`config.mk`:
```
export PLATFORM = asap7
export DESIGN_NAME = mvm_seq_ctrl_flat
export DESIGN_NICKNAME = d
export VERILOG_FILES = /design/src/rtl/mvm_pkg.sv /design/src/rtl/mvm_seq_ctrl_if.sv /design/src/rtl/mvm_skew_gen.sv /design/src/rtl/mvm_seq_ctrl.sv /design/src/flat_wrapper.sv
export SDC_FILE = /design/constraint.sdc
export NUM_CORES = 1
export LEC_CHECK = 0
export ABC_AREA = 1
export BUFFER_PORTS_ARGS = -buffer_cell BUFx4_ASAP7_75t_R
export CELL_PAD_IN_SITES_DETAIL_PLACEMENT = 0
export CELL_PAD_IN_SITES_GLOBAL_PLACEMENT = 2
export CORE_MARGIN = 2
export CORE_UTILIZATION = 17
export CORNER = BC
export DETAILED_ROUTE_END_ITERATION = 10
export GPL_TIMING_DRIVEN = 0
export PLACE_DENSITY = 0.84
export SLEW_MARGIN = 30
export SYNTH_ARGS = -nofsm -noshare
export SYNTH_HDL_FRONTEND = slang
export SYNTH_SLANG_ARGS = --single-unit
```
`constraint.sdc`:
```
# times in ps, capacitances in fF
create_clock -name clk -period 160 [get_ports clk]
set_input_delay 0 -clock clk [delete_from_list [all_inputs] [get_ports clk]]
set_output_delay 0 -clock clk [all_outputs]
set_load 2 [all_outputs]
```
`src/rtl/mvm_pkg.sv`:
```
// mvm_pkg: shared state encoding and default sizes for the matrix-vector MAC sequencer
package mvm_pkg;
    localparam int MVM_DIM = 8;
    localparam int MVM_DW = 8;
    typedef enum logic [2:0] {IDLE, CLEAR, LOAD, COMPUTE, DRAIN, DONE} mvm_state_t;
endpackage

```
`src/rtl/mvm_seq_ctrl_if.sv`:
```
// mvm_seq_ctrl_if: host job/load handshake between the host and the sequencer
interface mvm_seq_ctrl_if import mvm_pkg::*; #(
    parameter int DIM = MVM_DIM,
    parameter int DW = MVM_DW
);
    logic start, in_valid, in_ready, busy, done, err;
    logic [DIM*DW-1:0] in_a_data;
    logic [DW-1:0] in_b_data;
    modport master(output start, in_valid, in_a_data, in_b_data, input in_ready, busy, done, err);
    modport slave(input start, in_valid, in_a_data, in_b_data, output in_ready, busy, done, err);
endinterface

```
`src/rtl/mvm_skew_gen.sv`:
```
// mvm_skew_gen: decodes the compute counter into skewed A-row and B read enables
module mvm_skew_gen import mvm_pkg::*; #(
    parameter int DIM = MVM_DIM,
    parameter int CNT_W = $clog2(2*DIM)
) (
    input  mvm_state_t       state,
    input  logic [CNT_W-1:0] k,
    output logic [DIM-1:0]   a_rden,
    output logic             b_rden
);
    for (genvar i = 0; i < DIM; i++) begin : g_rd
        assign a_rden[i] = state == COMPUTE && k >= CNT_W'(i) && k < CNT_W'(i + DIM);
    end
    assign b_rden = state == COMPUTE && k < CNT_W'(DIM);
endmodule

```
`src/rtl/mvm_seq_ctrl.sv`:
```
// mvm_seq_ctrl: one-job-per-start sequencer driving FIFO writes/reads and MAC enables/clear
module mvm_seq_ctrl import mvm_pkg::*; #(
    parameter int DIM = MVM_DIM,
    parameter int DATA_WIDTH = MVM_DW,
    parameter int CNT_W = $clog2(2*DIM)
) (
    input  logic                      clk,
    input  logic                      rst,
    mvm_seq_ctrl_if.slave             host,
    input  logic [DIM-1:0]            a_full,
    input  logic [DIM-1:0]            a_empty,
    input  logic                      b_full,
    input  logic                      b_empty,
    output logic                      a_wren,
    output logic [DIM*DATA_WIDTH-1:0] a_wdata,
    output logic                      b_wren,
    output logic [DATA_WIDTH-1:0]     b_wdata,
    output logic [DIM-1:0]            a_rden,
    output logic                      b_rden,
    output logic [DIM-1:0]            mac_en,
    output logic                      mac_clr
);
    localparam logic [CNT_W-1:0] LOAD_END = CNT_W'(DIM - 1);
    localparam logic [CNT_W-1:0] COMP_END = CNT_W'(2*DIM - 2);
    mvm_state_t state, state_nxt;
    logic [CNT_W-1:0] cnt, cnt_nxt;
    logic accept, full_hit, empty_hit, err;
    mvm_skew_gen #(.DIM(DIM), .CNT_W(CNT_W)) u_skew (
        .state(state),
        .k(cnt),
        .a_rden(a_rden),
        .b_rden(b_rden)
    );
    assign full_hit = state == LOAD && host.in_valid && (|a_full || b_full);
    assign empty_hit = |(a_rden & a_empty) || (b_rden && b_empty);
    assign host.in_ready = state == LOAD && !full_hit;
    assign accept = host.in_valid && host.in_ready;
    assign a_wren = accept;
    assign b_wren = accept;
    assign a_wdata = accept ? host.in_a_data : '0;
    assign b_wdata = accept ? host.in_b_data : '0;
    assign mac_clr = state == CLEAR;
    assign host.busy = state != IDLE;
    assign host.done = state == DONE;
    assign host.err = err;
    always_comb begin
        state_nxt = state;
        cnt_nxt = cnt;
        case (state)
            IDLE:    state_nxt = host.start ? CLEAR : IDLE;
            CLEAR:   state_nxt = LOAD;
            LOAD: begin
                state_nxt = accept && cnt == LOAD_END ? COMPUTE : LOAD;
                cnt_nxt = !accept ? cnt : cnt == LOAD_END ? '0 : cnt + 1'b1;
            end
            COMPUTE: begin
                state_nxt = cnt == COMP_END ? DRAIN : COMPUTE;
                cnt_nxt = cnt == COMP_END ? '0 : cnt + 1'b1;
            end
            DRAIN:   state_nxt = DONE;
            DONE:    state_nxt = IDLE;
            default: state_nxt = IDLE;
        endcase
    end
    always_ff @(posedge clk) begin
        if (rst) begin
            state <= IDLE;
            cnt <= '0;
            mac_en <= '0;
            err <= 1'b0;
        end else begin
            state <= state_nxt;
            cnt <= cnt_nxt;
            mac_en <= a_rden;
            err <= state == IDLE && host.start ? ~&a_empty || !b_empty : err || full_hit || empty_hit;
        end
    end
endmodule

```
`src/flat_wrapper.sv`:
```
// flat-port wrapper written by rule: the top's interface ports become plain ports
module mvm_seq_ctrl_flat import mvm_pkg::*;
#(
    parameter int DIM = MVM_DIM,
    parameter int DATA_WIDTH = MVM_DW,
    parameter int CNT_W = $clog2(2*DIM)
)
  (clk, rst, a_full, a_empty, b_full, b_empty, a_wren, a_wdata, b_wren, b_wdata, a_rden, b_rden, mac_en, mac_clr, host_start, host_in_valid, host_in_a_data, host_in_b_data, host_in_ready, host_busy, host_done, host_err);
  mvm_seq_ctrl_if #(.DIM(DIM), .DW((8))) host_i ();
  input  logic clk;
  input  logic rst;
  input  logic [DIM-1:0] a_full;
  input  logic [DIM-1:0] a_empty;
  input  logic b_full;
  input  logic b_empty;
  output logic a_wren;
  output logic [DIM*DATA_WIDTH-1:0] a_wdata;
  output logic b_wren;
  output logic [DATA_WIDTH-1:0] b_wdata;
  output logic [DIM-1:0] a_rden;
  output logic b_rden;
  output logic [DIM-1:0] mac_en;
  output logic mac_clr;
  input wire logic [$bits(host_i.start)-1:0] host_start;
  input wire logic [$bits(host_i.in_valid)-1:0] host_in_valid;
  input wire logic [$bits(host_i.in_a_data)-1:0] host_in_a_data;
  input wire logic [$bits(host_i.in_b_data)-1:0] host_in_b_data;
  output wire logic [$bits(host_i.in_ready)-1:0] host_in_ready;
  output wire logic [$bits(host_i.busy)-1:0] host_busy;
  output wire logic [$bits(host_i.done)-1:0] host_done;
  output wire logic [$bits(host_i.err)-1:0] host_err;
  assign host_i.start = host_start;
  assign host_i.in_valid = host_in_valid;
  assign host_i.in_a_data = host_in_a_data;
  assign host_i.in_b_data = host_in_b_data;
  assign host_in_ready = host_i.in_ready;
  assign host_busy = host_i.busy;
  assign host_done = host_i.done;
  assign host_err = host_i.err;
  mvm_seq_ctrl #(.DIM(DIM), .DATA_WIDTH(DATA_WIDTH), .CNT_W(CNT_W)) u_core (.clk(clk), .rst(rst), .host(host_i), .a_full(a_full), .a_empty(a_empty), .b_full(b_full), .b_empty(b_empty), .a_wren(a_wren), .a_wdata(a_wdata), .b_wren(b_wren), .b_wdata(b_wdata), .a_rden(a_rden), .b_rden(b_rden), .mac_en(mac_en), .mac_clr(mac_clr));
endmodule
```
`asap7_excerpts/config.mk`:
```
# Some lines of asap7/config.mk
# A value set with ?= is a default, which the design's own settings replace.
export DONT_USE_CELLS          = *x1p*_ASAP7* *xp*_ASAP7*
export DONT_USE_CELLS          += SDF* ICG*
export IO_PLACER_H             ?= M4
export IO_PLACER_V             ?= M5
export MIN_ROUTING_LAYER       ?= M2
export MIN_CLK_ROUTING_LAYER   ?= M4
export MAX_ROUTING_LAYER       ?= M7
```
`asap7_excerpts/tech.lef`:
```
# Some lines of asap7/lef/asap7_tech_1x_201209.lef
LAYER M1
  TYPE ROUTING ;
  DIRECTION VERTICAL ;
  PITCH 0.036 ;
  WIDTH 0.018 ;
END M1
LAYER M2
  TYPE ROUTING ;
  DIRECTION HORIZONTAL ;
  WIDTH 0.018 ;
  PITCH 0.045 0.036 ;
END M2
LAYER M3
  TYPE ROUTING ;
  DIRECTION VERTICAL ;
  PITCH 0.036 ;
  WIDTH 0.018 ;
END M3
LAYER M4
  TYPE ROUTING ;
  DIRECTION HORIZONTAL ;
  PITCH 0.048 ;
  WIDTH 0.024 ;
END M4
LAYER M5
  TYPE ROUTING ;
  DIRECTION VERTICAL ;
  PITCH 0.048 ;
  WIDTH 0.024 ;
END M5
LAYER M6
  TYPE ROUTING ;
  DIRECTION HORIZONTAL ;
  PITCH 0.064 ;
  WIDTH 0.032 ;
END M6
LAYER M7
  TYPE ROUTING ;
  DIRECTION VERTICAL ;
  PITCH 0.064 ;
  WIDTH 0.032 ;
  TYPE ROUTING ;
  DIRECTION VERTICAL ;
END M7
# Some lines of asap7/lef/asap7sc7p5t_28_R_1x_220121a.lef
SITE asap7sc7p5t
  CLASS CORE ;
  SIZE 0.054 BY 0.270 ;
END asap7sc7p5t
```
`asap7_excerpts/setRC.tcl`:
```
# Some lines of asap7/setRC.tcl
# kohm/um and fF/um, for estimates until the routed wires are extracted.
set_layer_rc -layer M2 -resistance 4.62311E-02 -capacitance 1.84542E-01
set_layer_rc -layer M3 -resistance 3.63251E-02 -capacitance 1.53955E-01
set_layer_rc -layer M4 -resistance 2.03083E-02 -capacitance 1.89434E-01
set_layer_rc -layer M5 -resistance 1.93005E-02 -capacitance 1.71593E-01
set_layer_rc -layer M6 -resistance 1.18619E-02 -capacitance 1.76146E-01
set_layer_rc -layer M7 -resistance 1.25311E-02 -capacitance 1.47030E-01
set_wire_rc -signal -resistance 3.23151E-02 -capacitance 1.73323E-01
set_wire_rc -clock -resistance 5.13971E-02 -capacitance 1.44549E-01
```
`asap7_excerpts/cells.lib`:
```
/* Excerpt of the cell library that the flow read, with its values unchanged. Cells: for some kinds
   of gate, the type with the most total area after synthesis of the first run. Some cells of the
   worst setup path after synthesis of the first run are included. Delay tables are given for some
   arcs of that path, cut to the rows and columns near its slews and loads. Where several tables fit
   an arc's edges, the slowest sets its delay; tables that set no delay on this path are left out.
   The other tables are samples, cut to their first index points. All files have the units and
   conditions of the first. Other cells, attributes and tables are omitted. */
/* asap7/lib/NLDM/asap7sc7p5t_AO_RVT_FF_nldm_211120.lib.gz */
library (asap7sc7p5t_AO_RVT_FF_nldm_211120) {
  delay_model : table_lookup;
  capacitive_load_unit (1,ff);
  leakage_power_unit : "1pW";
  time_unit : "1ps";
  voltage_unit : "1V";
  nom_temperature : 0;
  nom_voltage : 0.77;
  operating_conditions (PVT_0P77V_0C) {
    process : 1;
    temperature : 0;
    voltage : 0.77;
  }
  lu_table_template (delay_template_7x7_x1) {
    variable_1 : input_net_transition;
    variable_2 : total_output_net_capacitance;
  }
  cell (AOI21x1_ASAP7_75t_R) {
    area : 0.11664;
    pin (Y) {
      direction : output;
      function : "(!A1 * !B) + (!A2 * !B)";
      max_capacitance : 23.04;
      timing () {
        related_pin : "B";
        timing_sense : negative_unate;
        timing_type : combinational;
        when : "(A1 * !A2)";
        cell_rise (delay_template_7x7_x1) {
          index_1 ("10, 20");
          index_2 ("5.76, 11.52");
          values ( \
            "22.0752, 36.696", \
            "25.2913, 39.8242" \
          );
        }
      }
    }
    pin (A1) {
      direction : input;
      capacitance : 1.23979;
      rise_capacitance : 1.22328;
      fall_capacitance : 1.23979;
    }
    pin (A2) {
      direction : input;
      capacitance : 1.08977;
      rise_capacitance : 1.08884;
      fall_capacitance : 1.08977;
    }
    pin (B) {
      direction : input;
      capacitance : 1.24162;
      rise_capacitance : 1.24162;
      fall_capacitance : 1.23913;
    }
  }
}
/* asap7/lib/NLDM/asap7sc7p5t_INVBUF_RVT_FF_nldm_220122.lib.gz */
library (asap7sc7p5t_INVBUF_RVT_FF_nldm_211120) {
  lu_table_template (delay_template_7x7_x1) {
    variable_1 : input_net_transition;
    variable_2 : total_output_net_capacitance;
  }
  cell (INVx3_ASAP7_75t_R) {
    area : 0.0729;
    pin (Y) {
      direction : output;
      function : "!A";
      max_capacitance : 92.16;
      timing () {
        related_pin : "A";
        timing_sense : negative_unate;
        timing_type : combinational;
        cell_fall (delay_template_7x7_x1) {
          index_1 ("20, 40, 80");
          index_2 ("2.88, 5.76");
          values ( \
            "8.23703, 11.5694", \
            "10.3766, 14.8628", \
            "12.9761, 18.9832" \
          );
        }
      }
    }
    pin (A) {
      direction : input;
      capacitance : 1.95945;
      rise_capacitance : 1.95867;
      fall_capacitance : 1.95945;
    }
  }
}
/* asap7/lib/NLDM/asap7sc7p5t_SIMPLE_RVT_FF_nldm_211120.lib.gz */
library (asap7sc7p5t_SIMPLE_RVT_FF_nldm_250407) {
  lu_table_template (delay_template_7x7) {
    variable_1 : input_net_transition;
    variable_2 : total_output_net_capacitance;
  }
  power_lut_template (power_template_7x7) {
    variable_1 : input_transition_time;
    variable_2 : total_output_net_capacitance;
  }
  cell (AND3x1_ASAP7_75t_R) {
    area : 0.08748;
    cell_leakage_power : 64.4823;
    leakage_power () {
      value : 64.4823;
    }
    pin (Y) {
      direction : output;
      function : "(A * B * C)";
      max_capacitance : 46.08;
      internal_power () {
        related_pin : "C";
        rise_power (power_template_7x7) {
          index_1 ("5, 10, 20");
          index_2 ("0.72, 1.44");
          values ( \
            "0.362125, 0.371959", \
            "0.351447, 0.361175", \
            "0.34154, 0.347904" \
          );
        }
      }
    }
    pin (A) {
      direction : input;
      capacitance : 0.653322;
      rise_capacitance : 0.652422;
      fall_capacitance : 0.653322;
    }
    pin (B) {
      direction : input;
      capacitance : 0.612447;
      rise_capacitance : 0.612447;
      fall_capacitance : 0.601276;
    }
    pin (C) {
      direction : input;
      capacitance : 0.645417;
      rise_capacitance : 0.645417;
      fall_capacitance : 0.633478;
    }
  }
  cell (NAND3x2_ASAP7_75t_R) {
    area : 0.2916;
    pin (Y) {
      direction : output;
      function : "(!A) + (!B) + (!C)";
      max_capacitance : 92.16;
      timing () {
        related_pin : "B";
        timing_sense : negative_unate;
        timing_type : combinational;
        cell_rise (delay_template_7x7) {
          index_1 ("10, 20, 40");
          index_2 ("5.76, 11.52, 23.04");
          values ( \
            "17.1879, 25.0688, 40.611", \
            "20.5428, 28.4469, 44.0505", \
            "26.8286, 35.367, 50.9739" \
          );
        }
      }
    }
    pin (A) {
      direction : input;
      capacitance : 2.8911;
      rise_capacitance : 2.88096;
      fall_capacitance : 2.8911;
    }
    pin (B) {
      direction : input;
      capacitance : 2.82094;
      rise_capacitance : 2.82094;
      fall_capacitance : 2.73117;
    }
    pin (C) {
      direction : input;
      capacitance : 2.6173;
      rise_capacitance : 2.6173;
      fall_capacitance : 2.52003;
    }
  }
  cell (NOR2x1_ASAP7_75t_R) {
    area : 0.08748;
    cell_leakage_power : 45.8729;
    leakage_power () {
      value : 45.8729;
    }
    pin (Y) {
      direction : output;
      function : "(!A * !B)";
      max_capacitance : 46.08;
    }
    pin (A) {
      direction : input;
      capacitance : 1.08944;
      rise_capacitance : 1.05275;
      fall_capacitance : 1.08944;
    }
    pin (B) {
      direction : input;
      capacitance : 1.10419;
      rise_capacitance : 1.10419;
      fall_capacitance : 1.10223;
    }
  }
}
/* asap7/lib/NLDM/asap7sc7p5t_SEQ_RVT_FF_nldm_220123.lib */
library (asap7sc7p5t_SEQ_RVT_FF_nldm_220123) {
  lu_table_template (delay_template_7x7) {
    variable_1 : input_net_transition;
    variable_2 : total_output_net_capacitance;
  }
  power_lut_template (passive_power_template_7x1) {
    variable_1 : input_transition_time;
  }
  cell (DFFHQNx1_ASAP7_75t_R) {
    area : 0.2916;
    leakage_power () {
      value : 150.698;
    }
    pin (QN) {
      direction : output;
      function : "IQN";
      max_capacitance : 46.08;
      timing () {
        related_pin : "CLK";
        timing_sense : non_unate;
        timing_type : rising_edge;
        cell_rise (delay_template_7x7) {
          index_1 ("5, 10");
          index_2 ("2.88, 5.76");
          values ( \
            "42.5329, 51.6495", \
            "44.0722, 53.2093" \
          );
        }
      }
    }
    pin (CLK) {
      direction : input;
      capacitance : 0.52201;
      rise_capacitance : 0.517449;
      fall_capacitance : 0.52201;
      internal_power () {
        when : "(!D * !QN)";
        fall_power (passive_power_template_7x1) {
          index_1 ("5, 10, 20");
          values ( \
            "0.729938, 0.724046, 0.718802" \
          );
        }
      }
    }
    pin (D) {
      direction : input;
      capacitance : 0.62135;
      rise_capacitance : 0.62135;
      fall_capacitance : 0.619256;
    }
    ff (IQN,IQNN) {
      clocked_on : "CLK";
      next_state : "!D";
    }
  }
}
```
Use of the excerpt's cells after synthesis of the first run
Cells by type
  AND3x1: count 81, total area 7.086 sq um
  DFFHQNx1: count 16, total area 4.666 sq um
  NOR2x1: count 17, total area 1.487 sq um
  AOI21x1: count 9, total area 1.050 sq um
  NAND3x2: count 1, total area 0.292 sq um
  INVx3: count 3, total area 0.219 sq um
  other types (23): count 111, total area 10.323 sq um
  total: count 238, total area 25.121 sq um

Cell delays on the worst setup path before layout of the first run
OpenSTA, ideal clock, no wires.
Start of the path
  path kind: register -> register
  launch clock arrival: 0.0 ps
Arcs
  DFFHQNx1: pins CLK to QN, edge in and out rise to rise, input transition 0.0 ps, fanout 5, load 5.17 fF, arc delay 48.2 ps, output arrival 48.2 ps
  INVx3: pins A to Y, edge in and out rise to fall, input transition 38.7 ps, fanout 3, load 4.04 fF, arc delay 12.0 ps, output arrival 60.3 ps
  NAND3x2: pins B to Y, edge in and out fall to rise, input transition 15.0 ps, fanout 8, load 10.01 fF, arc delay 24.7 ps, output arrival 84.9 ps
  INVx3: pins A to Y, edge in and out rise to fall, input transition 40.7 ps, fanout 5, load 4.39 fF, arc delay 12.8 ps, output arrival 97.7 ps
  AOI21x1: pins B to Y, edge in and out fall to rise, input transition 16.0 ps, fanout 8, load 7.43 fF, arc delay 28.2 ps, output arrival 126.0 ps
  OA21x2: pins A1 to Y, edge in and out rise to rise, input transition 48.1 ps, fanout 1, load 2.23 fF, arc delay 26.8 ps, output arrival 152.7 ps
  NOR2x2: pins B to Y, edge in and out rise to fall, input transition 11.9 ps, fanout 1, load 0.62 fF, arc delay 6.3 ps, output arrival 159.1 ps
At the end point
  arrival: 159.1 ps
  required time: 149.3 ps
  slack: -9.8 ps

==> Implementation_results.wiki, run 1 <==
{| class="wikitable"
! Metric !! Value
|-
| Share of the synthesized area in the top cell type || 28.2%
|-
| Post-Layout Inst Area || 54.5 sq um
|-
| Accumulated negative setup slack || -3277 ps
|-
| Crit path launch type || flop
|-
| CP Data Arrival Time || 200 ps
|-
| Number of register bits inferred by synthesis || 16
|-
| Total wire length after detailed routing || 1.23 mm
|-
| Post-synthesis instance area || 25.1 sq um
|-
| Drt first pass iters || 3
|-
| Filler Cell Count || 709
|-
| Largest net degree at the start of global routing || 11
|-
| Synth Area per Inst || 0.106 sq um
|-
| First DRT Iteration DRCs || 37
|-
| Wire per inst || 2.22 microns
|-
| Share of async-settable or async-resettable flops after synthesis || 0%
|-
| Core Box Area || 144 sq um
|-
| Worst-case headroom to the max-slew limit || 79.8%
|-
| Min Hold Slack || 0.418 ps
|-
| Clk root buf || BUFx4_ASAP7_75t_R
|-
| Growth of design area from synthesis to finish || 117%
|-
| Std cell rows || 44
|-
| Avg Vias per Cell || 5.51
|-
| Max-slew violation count || 0
|-
| Register share of total power || 31.9%
|-
| Final Hold Fails || 0
|-
| Transition time of the tightest slew-check pin || 64.5 ps
|-
| TritonCTS clock tree || done
|-
| Instance count of the mapped netlist || 238
|-
| FMAX || 5000 MHz
|-
| Required arrival time at the worst endpoint || 160 ps
|-
| DIE AREA || 261 sq um
|-
| CP Class || flop to output pin
|-
| Final clock period utilization by the worst path || 125%
|-
| Post-synth top area cell || AND3x1_ASAP7_75t_R
|-
| IO Pins || 190
|-
| Cell variety after synth || 29
|-
| Overall die width || 16.2 microns
|-
| Critical path endpoint category || output pin
|-
| Final #Nets || 561
|-
| Ranking of synthesized cells by area || AND3x1_ASAP7_75t_R, DFFHQNx1_ASAP7_75t_R, NOR2x1_ASAP7_75t_R
|-
| Path depth of the worst reg2reg path || 11
|-
| Vias || 3051
|-
| Last weighted congestion value of the routability-driven placer || 0.576
|-
| Post-placement cell area || 47.0 sq um
|-
| Commonest register cell after synthesis || DFFHQNx1_ASAP7_75t_R
|-
| Global-route wire length before repair || 1.76 mm
|-
| Internal power || 0.000359 W
|-
| Vertical die dimension || 16.2 microns
|-
| Largest clock skew in the final design || 1.58 ps
|-
| Violations in the final reports || setup timing
|-
| CTS HTree Levels || 1
|-
| Setup repair after global routing missed its margin || true
|-
| Number of sinks driven by the clock tree || 16
|-
| HPWL Detailed || 1.06 mm
|-
| ANT cells || 0
|-
| Via count of the first global-routing pass || 2957
|-
| Final setup margin || -40.1 ps
|-
| Number of remaining DRC errors || 0
|-
| Combinational Power Share || 45.7%
|-
| Nets in the synthesized netlist || 332
|-
| Setup violations, final || 98
|-
| Layout cell share with drive strength beyond 1 || 64.4%
|-
| Max-Cap Viols || 0
|-
| Worst min path class || primary input to flop
|-
| Starting density of the core || 17.5%
|-
| Total net switching power || 0.000145 W
|-
| Final critical-path required period || 200 ps
|-
| Post-placement worst setup slack || -32.1 ps
|-
| WHS Path Cells || 4
|-
| Seq/Total Area, Yosys || 18.6%
|-
| Clock latency reported for the late side of the worst-skew pair || 38 ps
|-
| Worst-case vdd ir drop || 3.29 mV
|-
| Count of yosys warnings during synthesis || 1
|-
| Global-route total usage across every layer || 5.38%
|-
| Overall power || 0.000505 W
|-
| Clock edge transition at the registers on the reported setup and hold paths || 15 ps
|-
| Power density over the cells || 9250 nW/um^2
|-
| Detail Route Antenna Nets || 0
|-
| Total overflow reported by the global router || 0
|-
| Outcome || complete, but fails checks
|-
| Relative contribution of the clock network to total power || 22.4%
|-
| Switching share of power || 28.8%
|-
| Total CTS buffers || 3
|-
| Number of I/O port buffers || 189
|-
| Static power due to leakage || 44.7 nW
|-
| Max Buffers Root-to-Sink || 2
|-
| Highest fanout seen on the critical path || 5
|}
[cells by family (layout without fill, tap and decap cells)]
family / Yosys count / after routing / share of synthesized area, %
and+or+nand+nor: 145 / 145 / 55.7
buffers and inverters: 49 / 277 / 13.1
AOI/OAI and AO/OA: 27 / 27 / 12.0
DFF: 16 / 16 / 18.6
xor gates and xnor gates: 1 / 1 / 0.638
[power by group through the flow]
stage	registers [W]	clock network (W)	logic [W]
after floorplan	0.000167	0	0.0000780
after detailed placement	0.000168	0	0.000182
after global routing	0.000161	0.000119	0.000239
after CTS	0.000161	0.000115	0.000220
final	0.000161	0.000113	0.000231
after global placement	0.000168	0	0.000181
[critical path: stages, from the launching register on]
cell and delay, ps:
DFFHQNx2_ASAP7_75t_R 47, INVx3_ASAP7_75t_R 9, AND4x2_ASAP7_75t_R 31, BUFx6f_ASAP7_75t_R 20
BUFx12f_ASAP7_75t_R 15, AND2x4_ASAP7_75t_R 14, BUFx6f_ASAP7_75t_R 11, BUFx6f_ASAP7_75t_R 11
[cells in the mapped netlist, types with 3 or more instances]
| library cell | n |
|---|---|
| DFFHQNx1_ASAP7_75t_R | 16 |
| NAND2x1_ASAP7_75t_R | 11 |
| AND3x1_ASAP7_75t_R | 81 |
| INVx1_ASAP7_75t_R | 21 |
| INVx3_ASAP7_75t_R | 3 |
| NOR2x1_ASAP7_75t_R | 17 |
| OAI21x1_ASAP7_75t_R | 8 |
| BUFx2_ASAP7_75t_R | 10 |
| NAND3x1_ASAP7_75t_R | 9 |
| OA21x2_ASAP7_75t_R | 4 |
| NOR2x2_ASAP7_75t_R | 3 |
| AND2x2_ASAP7_75t_R | 12 |
| AO21x1_ASAP7_75t_R | 5 |
| BUFx3_ASAP7_75t_R | 9 |
| AOI21x1_ASAP7_75t_R | 9 |
[layer usage]
metal | vias to the layer above | global-route usage [%] | share of wire (%) | wire, microns
M1 | 1246 | - | - | -
M2 | 1465 | 9.79 | 33 | 403
M3 | 239 | 10.4 | 44 | 535
M4 | 101 | 3.15 | 13 | 160
M5 | 0 | 3.12 | 11 | 130
M6 | 0 | 0 | 0 | 0
M7 | - | 0 | 0 | 0
[area by class of cell]
type,count,area [sq um],area share [%]
Timing Repair Buffer,224,23.9,43.9
Multi-Input combinational cell,173,18.5,33.9
Sequential cell,16,4.69,8.61
Buffer,23,3.05,5.59
Tap cell,88,2.57,4.71
Inverter,26,1.37,2.51
Clock buffer,4,0.423,0.775
[registers in the layout, summed over array words and instances, names as in the netlist]
register / count
u_core.mac_en: 8
u_core.cnt: 4
u_core.state: 3
u_core.host.err: 1
[layout by cell type, fill, tap and decap left out, drive strengths merged, types with 2 or more instances in the layout]
| cell type | count |
|---|---|
| AND2 | 12 |
| AND3 | 82 |
| AND4 | 3 |
| AO21 | 5 |
| AOI21 | 9 |
| BUF | 251 |
| DFFHQN | 16 |
| INV | 26 |
| NAND2 | 13 |
| NAND3 | 10 |
| NOR2 | 20 |
| OA21 | 4 |
| OAI21 | 8 |
| OR2 | 2 |
[final timing paths]
path | slack (ps) | endpoint | from
hold / removal | 0.4 | u_core.cnt[3] | rst
setup / recovery | -40 | b_wren | u_core.state[1]
setup reg to reg | -27 | u_core.host.err | u_core.state[1]
hold reg to reg | 49 | u_core.cnt[1] | u_core.cnt[1]
[metrics by stage]
stage / std cells / utilization (%)
floorplan: 238 / -
global placement: 515 / 32.7
detailed placement: 515 / 32.7
CTS: 548 / 36.6
global route: 554 / 37.9
finish: 554 / 37.9
[repair_timing]
action / CTS / global route
setup endpoints to repair: 90 / 95
gates cloned: 2 / 0
hold buffers: 8 / 0
pin swaps: 27 / 9
setup buffers: 19 / 6
hold endpoints to repair: 5 / 0
resized for setup: 89 / 37
Power figures use the tool's default switching activity.
==> run 2, diff against run 1 <==
Settings changed: CELL_PAD_IN_SITES_DETAIL_PLACEMENT 0 to 1, CELL_PAD_IN_SITES_GLOBAL_PLACEMENT 2 to 1, CORE_UTILIZATION 17 to 23, PLACE_DENSITY 0.84 to 0.85.
==> Implementation_results.wiki, run 2 (synthesis gave the netlist of run 1 again) <==
{| class="wikitable"
! Metric !! Value
|-
| Worst-case headroom to the max-slew limit || 79.4% (-0.49 points)
|-
| Area used by multi-input combinational logic || 17.8 sq um (-3.7%)
|-
| Violations in the final reports || setup timing
|-
| Vertical die dimension || 14.5 microns (-11%)
|-
| TritonCTS clock tree || done
|-
| Via count of the first global-routing pass || 3175 (+7.4%)
|-
| Total CTS buffers || 3 (unchanged)
|-
| Std cell rows || 38 (-14%)
|-
| Highest-count cells in the layout ignoring fill and taps || BUFx4_ASAP7_75t_R, AND3x1_ASAP7_75t_R, BUFx4f_ASAP7_75t_R, BUFx3_ASAP7_75t_R, INVx1_ASAP7_75t_R
|-
| Growth of design area from synthesis to finish || 107%
|-
| Crit path from || u_core.state[2]
|-
| Layout cell share with drive strength beyond 1 || 63.4% (-0.94 points)
|-
| Register with the highest flop count || u_core.mac_en
|-
| Critical path endpoint category || output pin
|-
| Overall power || 0.000470 W (-6.8%)
|-
| Relative contribution of the clock network to total power || 20.1% (-2.3 points)
|-
| Core Box Area || 106 sq um (-26%)
|-
| Max-Cap Viols || 0 (unchanged)
|-
| Biggest regs || u_core.mac_en: 8 flops, u_core.cnt: 4 flops, u_core.state: 3 flops
|-
| Max Buffers Root-to-Sink || 2 (unchanged)
|-
| Wire per inst || 2.50 microns (+13%)
|-
| Power density over the cells || 9030 nW/um^2 (-2.4%)
|-
| Post-placement cell area || 46.7 sq um (-0.74%)
|-
| Clk root buf || BUFx2_ASAP7_75t_R
|-
| End-of-flow core utilization || 48.9% (+11 points)
|-
| First DRT Iteration DRCs || 56 (+51%)
|-
| DIE AREA || 209 sq um (-20%)
|-
| Required arrival time at the worst endpoint || 160 ps (about the same)
|-
| Number of flip-flops in the largest register || 8 (unchanged)
|-
| Switching share of power || 30.3% (+1.4 points)
|-
| M3 demand-to-capacity share in global routing || 14.0% (+3.7 points)
|-
| Total wire length after detailed routing || 1.36 mm (+10%)
|-
| Clock latency reported for the late side of the worst-skew pair || 33 ps (-5 ps)
|-
| Final Hold Fails || 0 (unchanged)
|-
| Final clock period utilization by the worst path || 125% (about the same)
|-
| Static power due to leakage || 41.8 nW (-6.6%)
|-
| Vias || 3215 (+5.4%)
|-
| Final std cells w/o fill || 541 (-2.3%)
|-
| Largest clock skew in the final design || 1.47 ps (-0.115 ps)
|-
| Clock edge transition at the registers on the reported setup and hold paths || 24 ps (+9 ps)
|-
| Avg Vias per Cell || 5.94 (+7.9%)
|-
| ANT cells || 0 (unchanged)
|-
| Total overflow reported by the global router || 0 (unchanged)
|-
| Global-route wire length before repair || 1.95 mm (+10%)
|-
| CTS HTree Levels || 1 (unchanged)
|-
| Transition time of the tightest slew-check pin || 66.1 ps (+1.57 ps)
|-
| Setup violations, final || 91 (-7.1%)
|-
| Highest fanout seen on the critical path || 10 (+5)
|-
| Area taken by flip-flops and latches || 4.69 sq um (unchanged)
|-
| Post-Layout Inst Area || 52.1 sq um (-4.5%)
|-
| Cells after DPL || 503 (-2.3%)
|-
| Critical Path Most Common Cell || BUFx6f_ASAP7_75t_R
|-
| Most common cell after layout, fill and taps aside || BUFx4_ASAP7_75t_R
|-
| Combinational Power Share || 45.8% (about the same)
|-
| Worst-case vdd ir drop || 3.39 mV (+3.2%)
|-
| Stage delay of the slowest cell on the critical path || 42 ps (-5 ps)
|-
| Reg-to-reg critical path startpoint || u_core.state[1]
|-
| Number of sinks driven by the clock tree || 16 (unchanged)
|-
| Overall die width || 14.5 microns (-11%)
|-
| Internal power || 0.000328 W (-8.7%)
|-
| CP Class || flop to output pin
|-
| Register share of total power || 34.1% (+2.2 points)
|-
| Cell with the largest stage delay on the worst path || DFFHQNx1_ASAP7_75t_R
|-
| Global-route total usage across every layer || 7.41% (+2.0 points)
|-
| Worst min path class || primary input to flop
|-
| Worst min-delay path startpoint || a_empty[5]
|-
| Min Hold Slack || 0.910 ps (+0.492 ps)
|-
| Max-slew violation count || 0 (unchanged)
|-
| Number of remaining DRC errors || 0 (unchanged)
|-
| Most congested layer reported by global routing || M2
|-
| Critical path cell sequence || BUFx6f -> AND4x2 -> BUFx6f -> BUFx6f -> AND3x1 -> BUFx4
|-
| Total net switching power || 0.000142 W (-2.1%)
|-
| Cell class contributing the biggest share of worst-path delay || buffers and inverters
|-
| HPWL Detailed || 1.11 mm (+4.4%)
|-
| Largest net degree at the start of global routing || 11 (unchanged)
|-
| Last weighted congestion value of the routability-driven placer || 0.535 (-7.2%)
|-
| Final critical-path required period || 200 ps (-0.151 ps)
|-
| Global Route M2 Usage || 14.6% (+4.8 points)
|-
| FMAX || 5000 MHz (about the same)
|-
| Crit path launch type || flop
|-
| Starting density of the core || 23.6% (+6.1 points)
|-
| Detail Route Antenna Nets || 0 (unchanged)
|-
| Worst path buffer plus inverter count || 4 (-1)
|-
| Final setup margin || -40.0 ps (+0.151 ps)
|-
| Outcome || complete, but fails checks
|-
| IO Pins || 190 (unchanged)
|-
| Global routing usage on M4 || 4.15% (+1.0 points)
|-
| Number of I/O port buffers || 189 (unchanged)
|-
| Drt first pass iters || 3 (unchanged)
|-
| CP Data Arrival Time || 200 ps (about the same)
|-
| Final #Nets || 560 (-0.18%)
|-
| Filler Cell Count || 793 (+12%)
|-
| Setup repair after global routing missed its margin || true
|}
==> run 2: final timing paths <==
check / to / slack, ps / depth (start not counted)
setup / recovery: a_wdata[21] / -40 / 6
hold / removal: u_core.host.err / 0.9 / 5
setup reg to reg: u_core.host.err / -20 / 10
hold reg to reg: u_core.cnt[2] / 53 / 2
==> run 2: timing repair <==
| item | CTS | global route |
|---|---|---|
| setup buffers | 27 | 1 |
| hold buffers | 6 | 0 |
| cloned | 2 | 0 |
| gates resized for setup | 62 | 8 |
| pin swaps | 20 | 9 |
| endpoints found under the hold margin | 4 | 0 |
| setup endpoints to repair | 91 | 94 |
==> run 2: per-stage QoR <==
step	worst slack, ps	TNS (ps)
finish	-40.0	-2955
global route	-47.2	-3603
CTS	-39.0	-2918
detailed placement	-30.8	-1338
global placement	-28.2	-1198
floorplan	-8.30	-31.1
==> run 2: layout make-up <==
type / count / area share (%)
buffer: 23 / 5.46
clock buffer: 4 / 0.644
inverter: 26 / 2.55
multi-input combinational: 173 / 34.2
sequential: 16 / 9.02
tap: 76 / 4.26
timing repair buffer: 223 / 43.9
==> run 2: per-layer routing <==
metal / share of wire [%] / wire length, microns
M2: 36 / 484
M3: 42 / 573
M4: 12 / 168
M5: 9.5 / 129
M6: 0 / 0
M7: 0 / 0
==> run 2: worst register-to-register path, stage delays in order, from the launching register on <==
cell                  delay, ps
DFFHQNx2_ASAP7_75t_R         49
INVx3_ASAP7_75t_R             8
BUFx3_ASAP7_75t_R            15
NAND3x2_ASAP7_75t_R          13
BUFx6f_ASAP7_75t_R           19
BUFx6f_ASAP7_75t_R           13
AOI21x1_ASAP7_75t_R          15
NAND2x1_ASAP7_75t_R          10
NAND2x1_ASAP7_75t_R          12
NOR2x1_ASAP7_75t_R           10
AOI21x1_ASAP7_75t_R           9
==> run 2: power groups by stage <==
stage | Sequential (W) | Combinational [W] | Clock [W]
finish | 0.000160 | 0.000215 | 0.0000946
floorplan | 0.000167 | 0.0000780 | 0
detailed placement | 0.000168 | 0.000182 | 0
CTS | 0.000160 | 0.000214 | 0.0000942
global route | 0.000161 | 0.000223 | 0.0000991
global placement | 0.000168 | 0.000180 | 0
==> run 3, diff against run 2 <==
Settings changed: CORE_UTILIZATION 23 to 24, CTS_BUF_LIST set to BUFx2_ASAP7_75t_R BUFx4_ASAP7_75t_R BUFx8_ASAP7_75t_R, PLACE_DENSITY 0.85 to 0.88.
==> Implementation_results.wiki, run 3 (synthesis gave the netlist of run 1 again) <==
{| class="wikitable"
! Metric !! Value
|-
| Growth of design area from synthesis to finish || 117%
|-
| Number of flip-flops in the largest register || 8 (unchanged)
|-
| Final setup margin || -37.4 ps (+2.56 ps)
|-
| Required arrival time at the worst endpoint || 195 ps (+35 ps)
|-
| Total overflow reported by the global router || 0 (unchanged)
|-
| Max-Cap Viols || 0 (unchanged)
|-
| Transition time of the tightest slew-check pin || 67.6 ps (+1.57 ps)
|-
| Total CTS buffers || 3 (unchanged)
|-
| Clock latency reported for the late side of the worst-skew pair || 34 ps (about the same)
|-
| Max-slew violation count || 0 (unchanged)
|-
| Worst min path class || primary input to flop
|-
| Worst-case vdd ir drop || 3.56 mV (+4.9%)
|-
| Via count of the first global-routing pass || 3218 (+1.4%)
|-
| Hold EP || u_core.state[0]
|-
| Largest clock skew in the final design || 3.13 ps (+1.66 ps)
|-
| Overall die width || 14.2 microns (-1.5%)
|-
| Total wire length after detailed routing || 1.42 mm (+4.9%)
|-
| Critical path endpoint category || flop
|-
| TritonCTS clock tree || done
|-
| End-of-flow core utilization || 53.8% (+4.9 points)
|-
| Drt first pass iters || 2 (-1)
|-
| WHS Path Cells || 4 (-1)
|-
| DIE AREA || 202 sq um (-3.0%)
|-
| Destination of the worst register-to-register timing path || u_core.host.err
|-
| Wire per inst || 2.62 microns (+4.5%)
|-
| Core Box Area || 101 sq um (-4.7%)
|-
| Min Hold Slack || 0.823 ps (-0.0871 ps)
|-
| Clock edge transition at the registers on the reported setup and hold paths || 22 ps (-2 ps)
|-
| Vias || 3211 (-0.12%)
|-
| CP Data Arrival Time || 232 ps (+32 ps)
|-
| CP Class || flop to flop
|-
| Cell with the largest stage delay on the worst path || DFFHQNx2_ASAP7_75t_R
|-
| Avg Vias per Cell || 5.91 (-0.49%)
|-
| Setup violations, final || 96 (+5.5%)
|-
| Violations in the final reports || setup timing
|-
| ANT cells || 0 (unchanged)
|-
| Power density over the cells || 9240 nW/um^2 (+2.3%)
|-
| FMAX || 5070 MHz (+1.3%)
|-
| Worst-case headroom to the max-slew limit || 78.9% (-0.49 points)
|-
| Highest fanout seen on the critical path || 7 (-3)
|-
| Max Buffers Root-to-Sink || 2 (unchanged)
|-
| Cell class contributing the biggest share of worst-path delay || simple AND/OR/NAND/NOR gates
|-
| Crit path launch type || flop
|-
| Largest net degree at the start of global routing || 11 (unchanged)
|-
| Final clock period utilization by the worst path || 123% (-1.6 points)
|-
| Global-route wire length before repair || 1.98 mm (+1.7%)
|-
| Std cell rows || 37 (-2.6%)
|-
| Final #Nets || 564 (+0.71%)
|-
| Layout cell share with drive strength beyond 1 || 64.4% (+0.95 points)
|-
| Global-route total usage across every layer || 8.00% (+0.59 points)
|-
| Worst min-delay path startpoint || host_start
|-
| Path depth of the worst reg2reg path || 11 (+1)
|-
| Biggest regs || u_core.mac_en: 8 flops, u_core.cnt: 4 flops, u_core.state: 3 flops
|-
| IO Pins || 190 (unchanged)
|-
| Clk root buf || BUFx2_ASAP7_75t_R
|-
| Setup repair after global routing missed its margin || true
|-
| Detail Route Antenna Nets || 0 (unchanged)
|-
| Final Hold Fails || 0 (unchanged)
|-
| CTS HTree Levels || 1 (unchanged)
|-
| Number of remaining DRC errors || 0 (unchanged)
|-
| Outcome || complete, but fails checks
|-
| Highest-count cells in the layout ignoring fill and taps || BUFx4_ASAP7_75t_R, AND3x1_ASAP7_75t_R, BUFx4f_ASAP7_75t_R, BUFx6f_ASAP7_75t_R, BUFx3_ASAP7_75t_R
|-
| Last weighted congestion value of the routability-driven placer || 0.523 (-2.2%)
|-
| Critical path cell sequence || INVx3 -> BUFx3 -> BUFx6f -> NAND3x2 -> NOR2x2 -> BUFx3 -> BUFx6f -> NAND3x2 -> NAND2x1 -> NOR2x1 -> AOI21x1
|-
| Overall power || 0.000504 W (+7.2%)
|-
| Register with the highest flop count || u_core.mac_en
|-
| First DRT Iteration DRCs || 41 (-27%)
|-
| Starting density of the core || 24.8% (+1.2 points)
|-
| Worst path buffer plus inverter count || 5 (+1)
|-
| Most common cell after layout, fill and taps aside || BUFx4_ASAP7_75t_R
|-
| Final critical-path required period || 197 ps (-2.56 ps)
|-
| Vertical die dimension || 14.2 microns (-1.5%)
|-
| Number of sinks driven by the clock tree || 16 (unchanged)
|-
| Worst reg2reg setup slack || -37 ps (-18 ps)
|-
| Static power due to leakage || 45.7 nW (+9.5%)
|-
| HPWL Detailed || 1.15 mm (+3.4%)
|-
| Number of I/O port buffers || 189 (unchanged)
|-
| Reg-to-reg critical path startpoint || u_core.state[1]
|-
| Stage delay of the slowest cell on the critical path || 48 ps (+6 ps)
|}
[run 3: cell count changes in the layout (fill, tap and decap cells not counted), moves of 2 or more]
cell,delta
NAND3x1_ASAP7_75t_R,-2
NAND3x2_ASAP7_75t_R,+2
BUFx6f_ASAP7_75t_R,+12
INVx3_ASAP7_75t_R,+2
BUFx4f_ASAP7_75t_R,+28
AND2x4_ASAP7_75t_R,+4
BUFx4_ASAP7_75t_R,-38
BUFx12f_ASAP7_75t_R,+3
AND2x2_ASAP7_75t_R,-4
[run 3: routing by layer]
| metal | vias to the layer above | wire (microns) | GRT usage [%] |
|---|---|---|---|
| M3 | 256 | 634 | 16.4 |
| M7 | - | 0 | 0 |
| M2 | 1579 | 455 | 14.9 |
| M5 | 0 | 156 | 4.11 |
| M1 | 1252 | - | - |
| M6 | 0 | 0 | 0 |
| M4 | 124 | 174 | 3.71 |
[run 3: layout make-up]
class                   instances  area, sq um
flip-flops and latches         16         4.69
fillers                       769         46.8
well taps                      74         2.16
multi-input cells             173         18.4
repair buffers                228         24.5
plain buffers                  22         3.08
inverters                      26         1.33
clock buffers                   4        0.394
[run 3: worst max-delay path by stage]
stage | slack, ps | start | endpoint | cells past startpoint
2_1_floorplan | -8 | u_core.state[0] | u_core.cnt[0] | 6
3_3_place_gp | -30 | u_core.state[1] | b_wren | 7
3_5_place_dp | -32 | u_core.state[1] | b_wren | 7
4_1_cts | -39 | u_core.state[2] | a_wdata[34] | 6
5_1_grt | -43 | u_core.state[1] | b_wren | 7
6_report | -37 | u_core.state[1] | u_core.host.err | 11
[run 3: what timing repair did]
action,4_1_cts,5_1_grt
cloned,3,0
hold buffers,5,0
hold endpoints to repair,3,0
endpoints found under the setup margin,91,98
gates resized for setup,114,23
pin swaps,32,14
setup buffers,27,7
[run 3: where the power goes]
group	internal (W)	switching [W]
clock	0.0000535	0.0000553
combinational	0.000143	0.0000914
sequential	0.000157	0.00000397
[run 3: metrics by stage]
stage | area [sq um] | setup slack (ps) | instances | setup TNS, ps
floorplan | 25.2 | -8.30 | 238 | -31.1
global placement | 46.6 | -30.2 | 501 | -1254
detailed placement | 46.6 | -32.3 | 501 | -1375
CTS | 53.6 | -38.7 | 540 | -2857
global route | 54.6 | -43.1 | 543 | -3445
finish | 54.6 | -37.4 | 543 | -2926
[run 3: worst reg2reg max path, stage by stage (launching register included)]
cell                  delay, ps
DFFHQNx2_ASAP7_75t_R         48
INVx3_ASAP7_75t_R             7
BUFx3_ASAP7_75t_R            13
BUFx6f_ASAP7_75t_R           12
NAND3x2_ASAP7_75t_R          21
NOR2x2_ASAP7_75t_R           25
BUFx3_ASAP7_75t_R            20
BUFx6f_ASAP7_75t_R           13
NAND3x2_ASAP7_75t_R          12
NAND2x1_ASAP7_75t_R           9
NOR2x1_ASAP7_75t_R           10
AOI21x1_ASAP7_75t_R           8
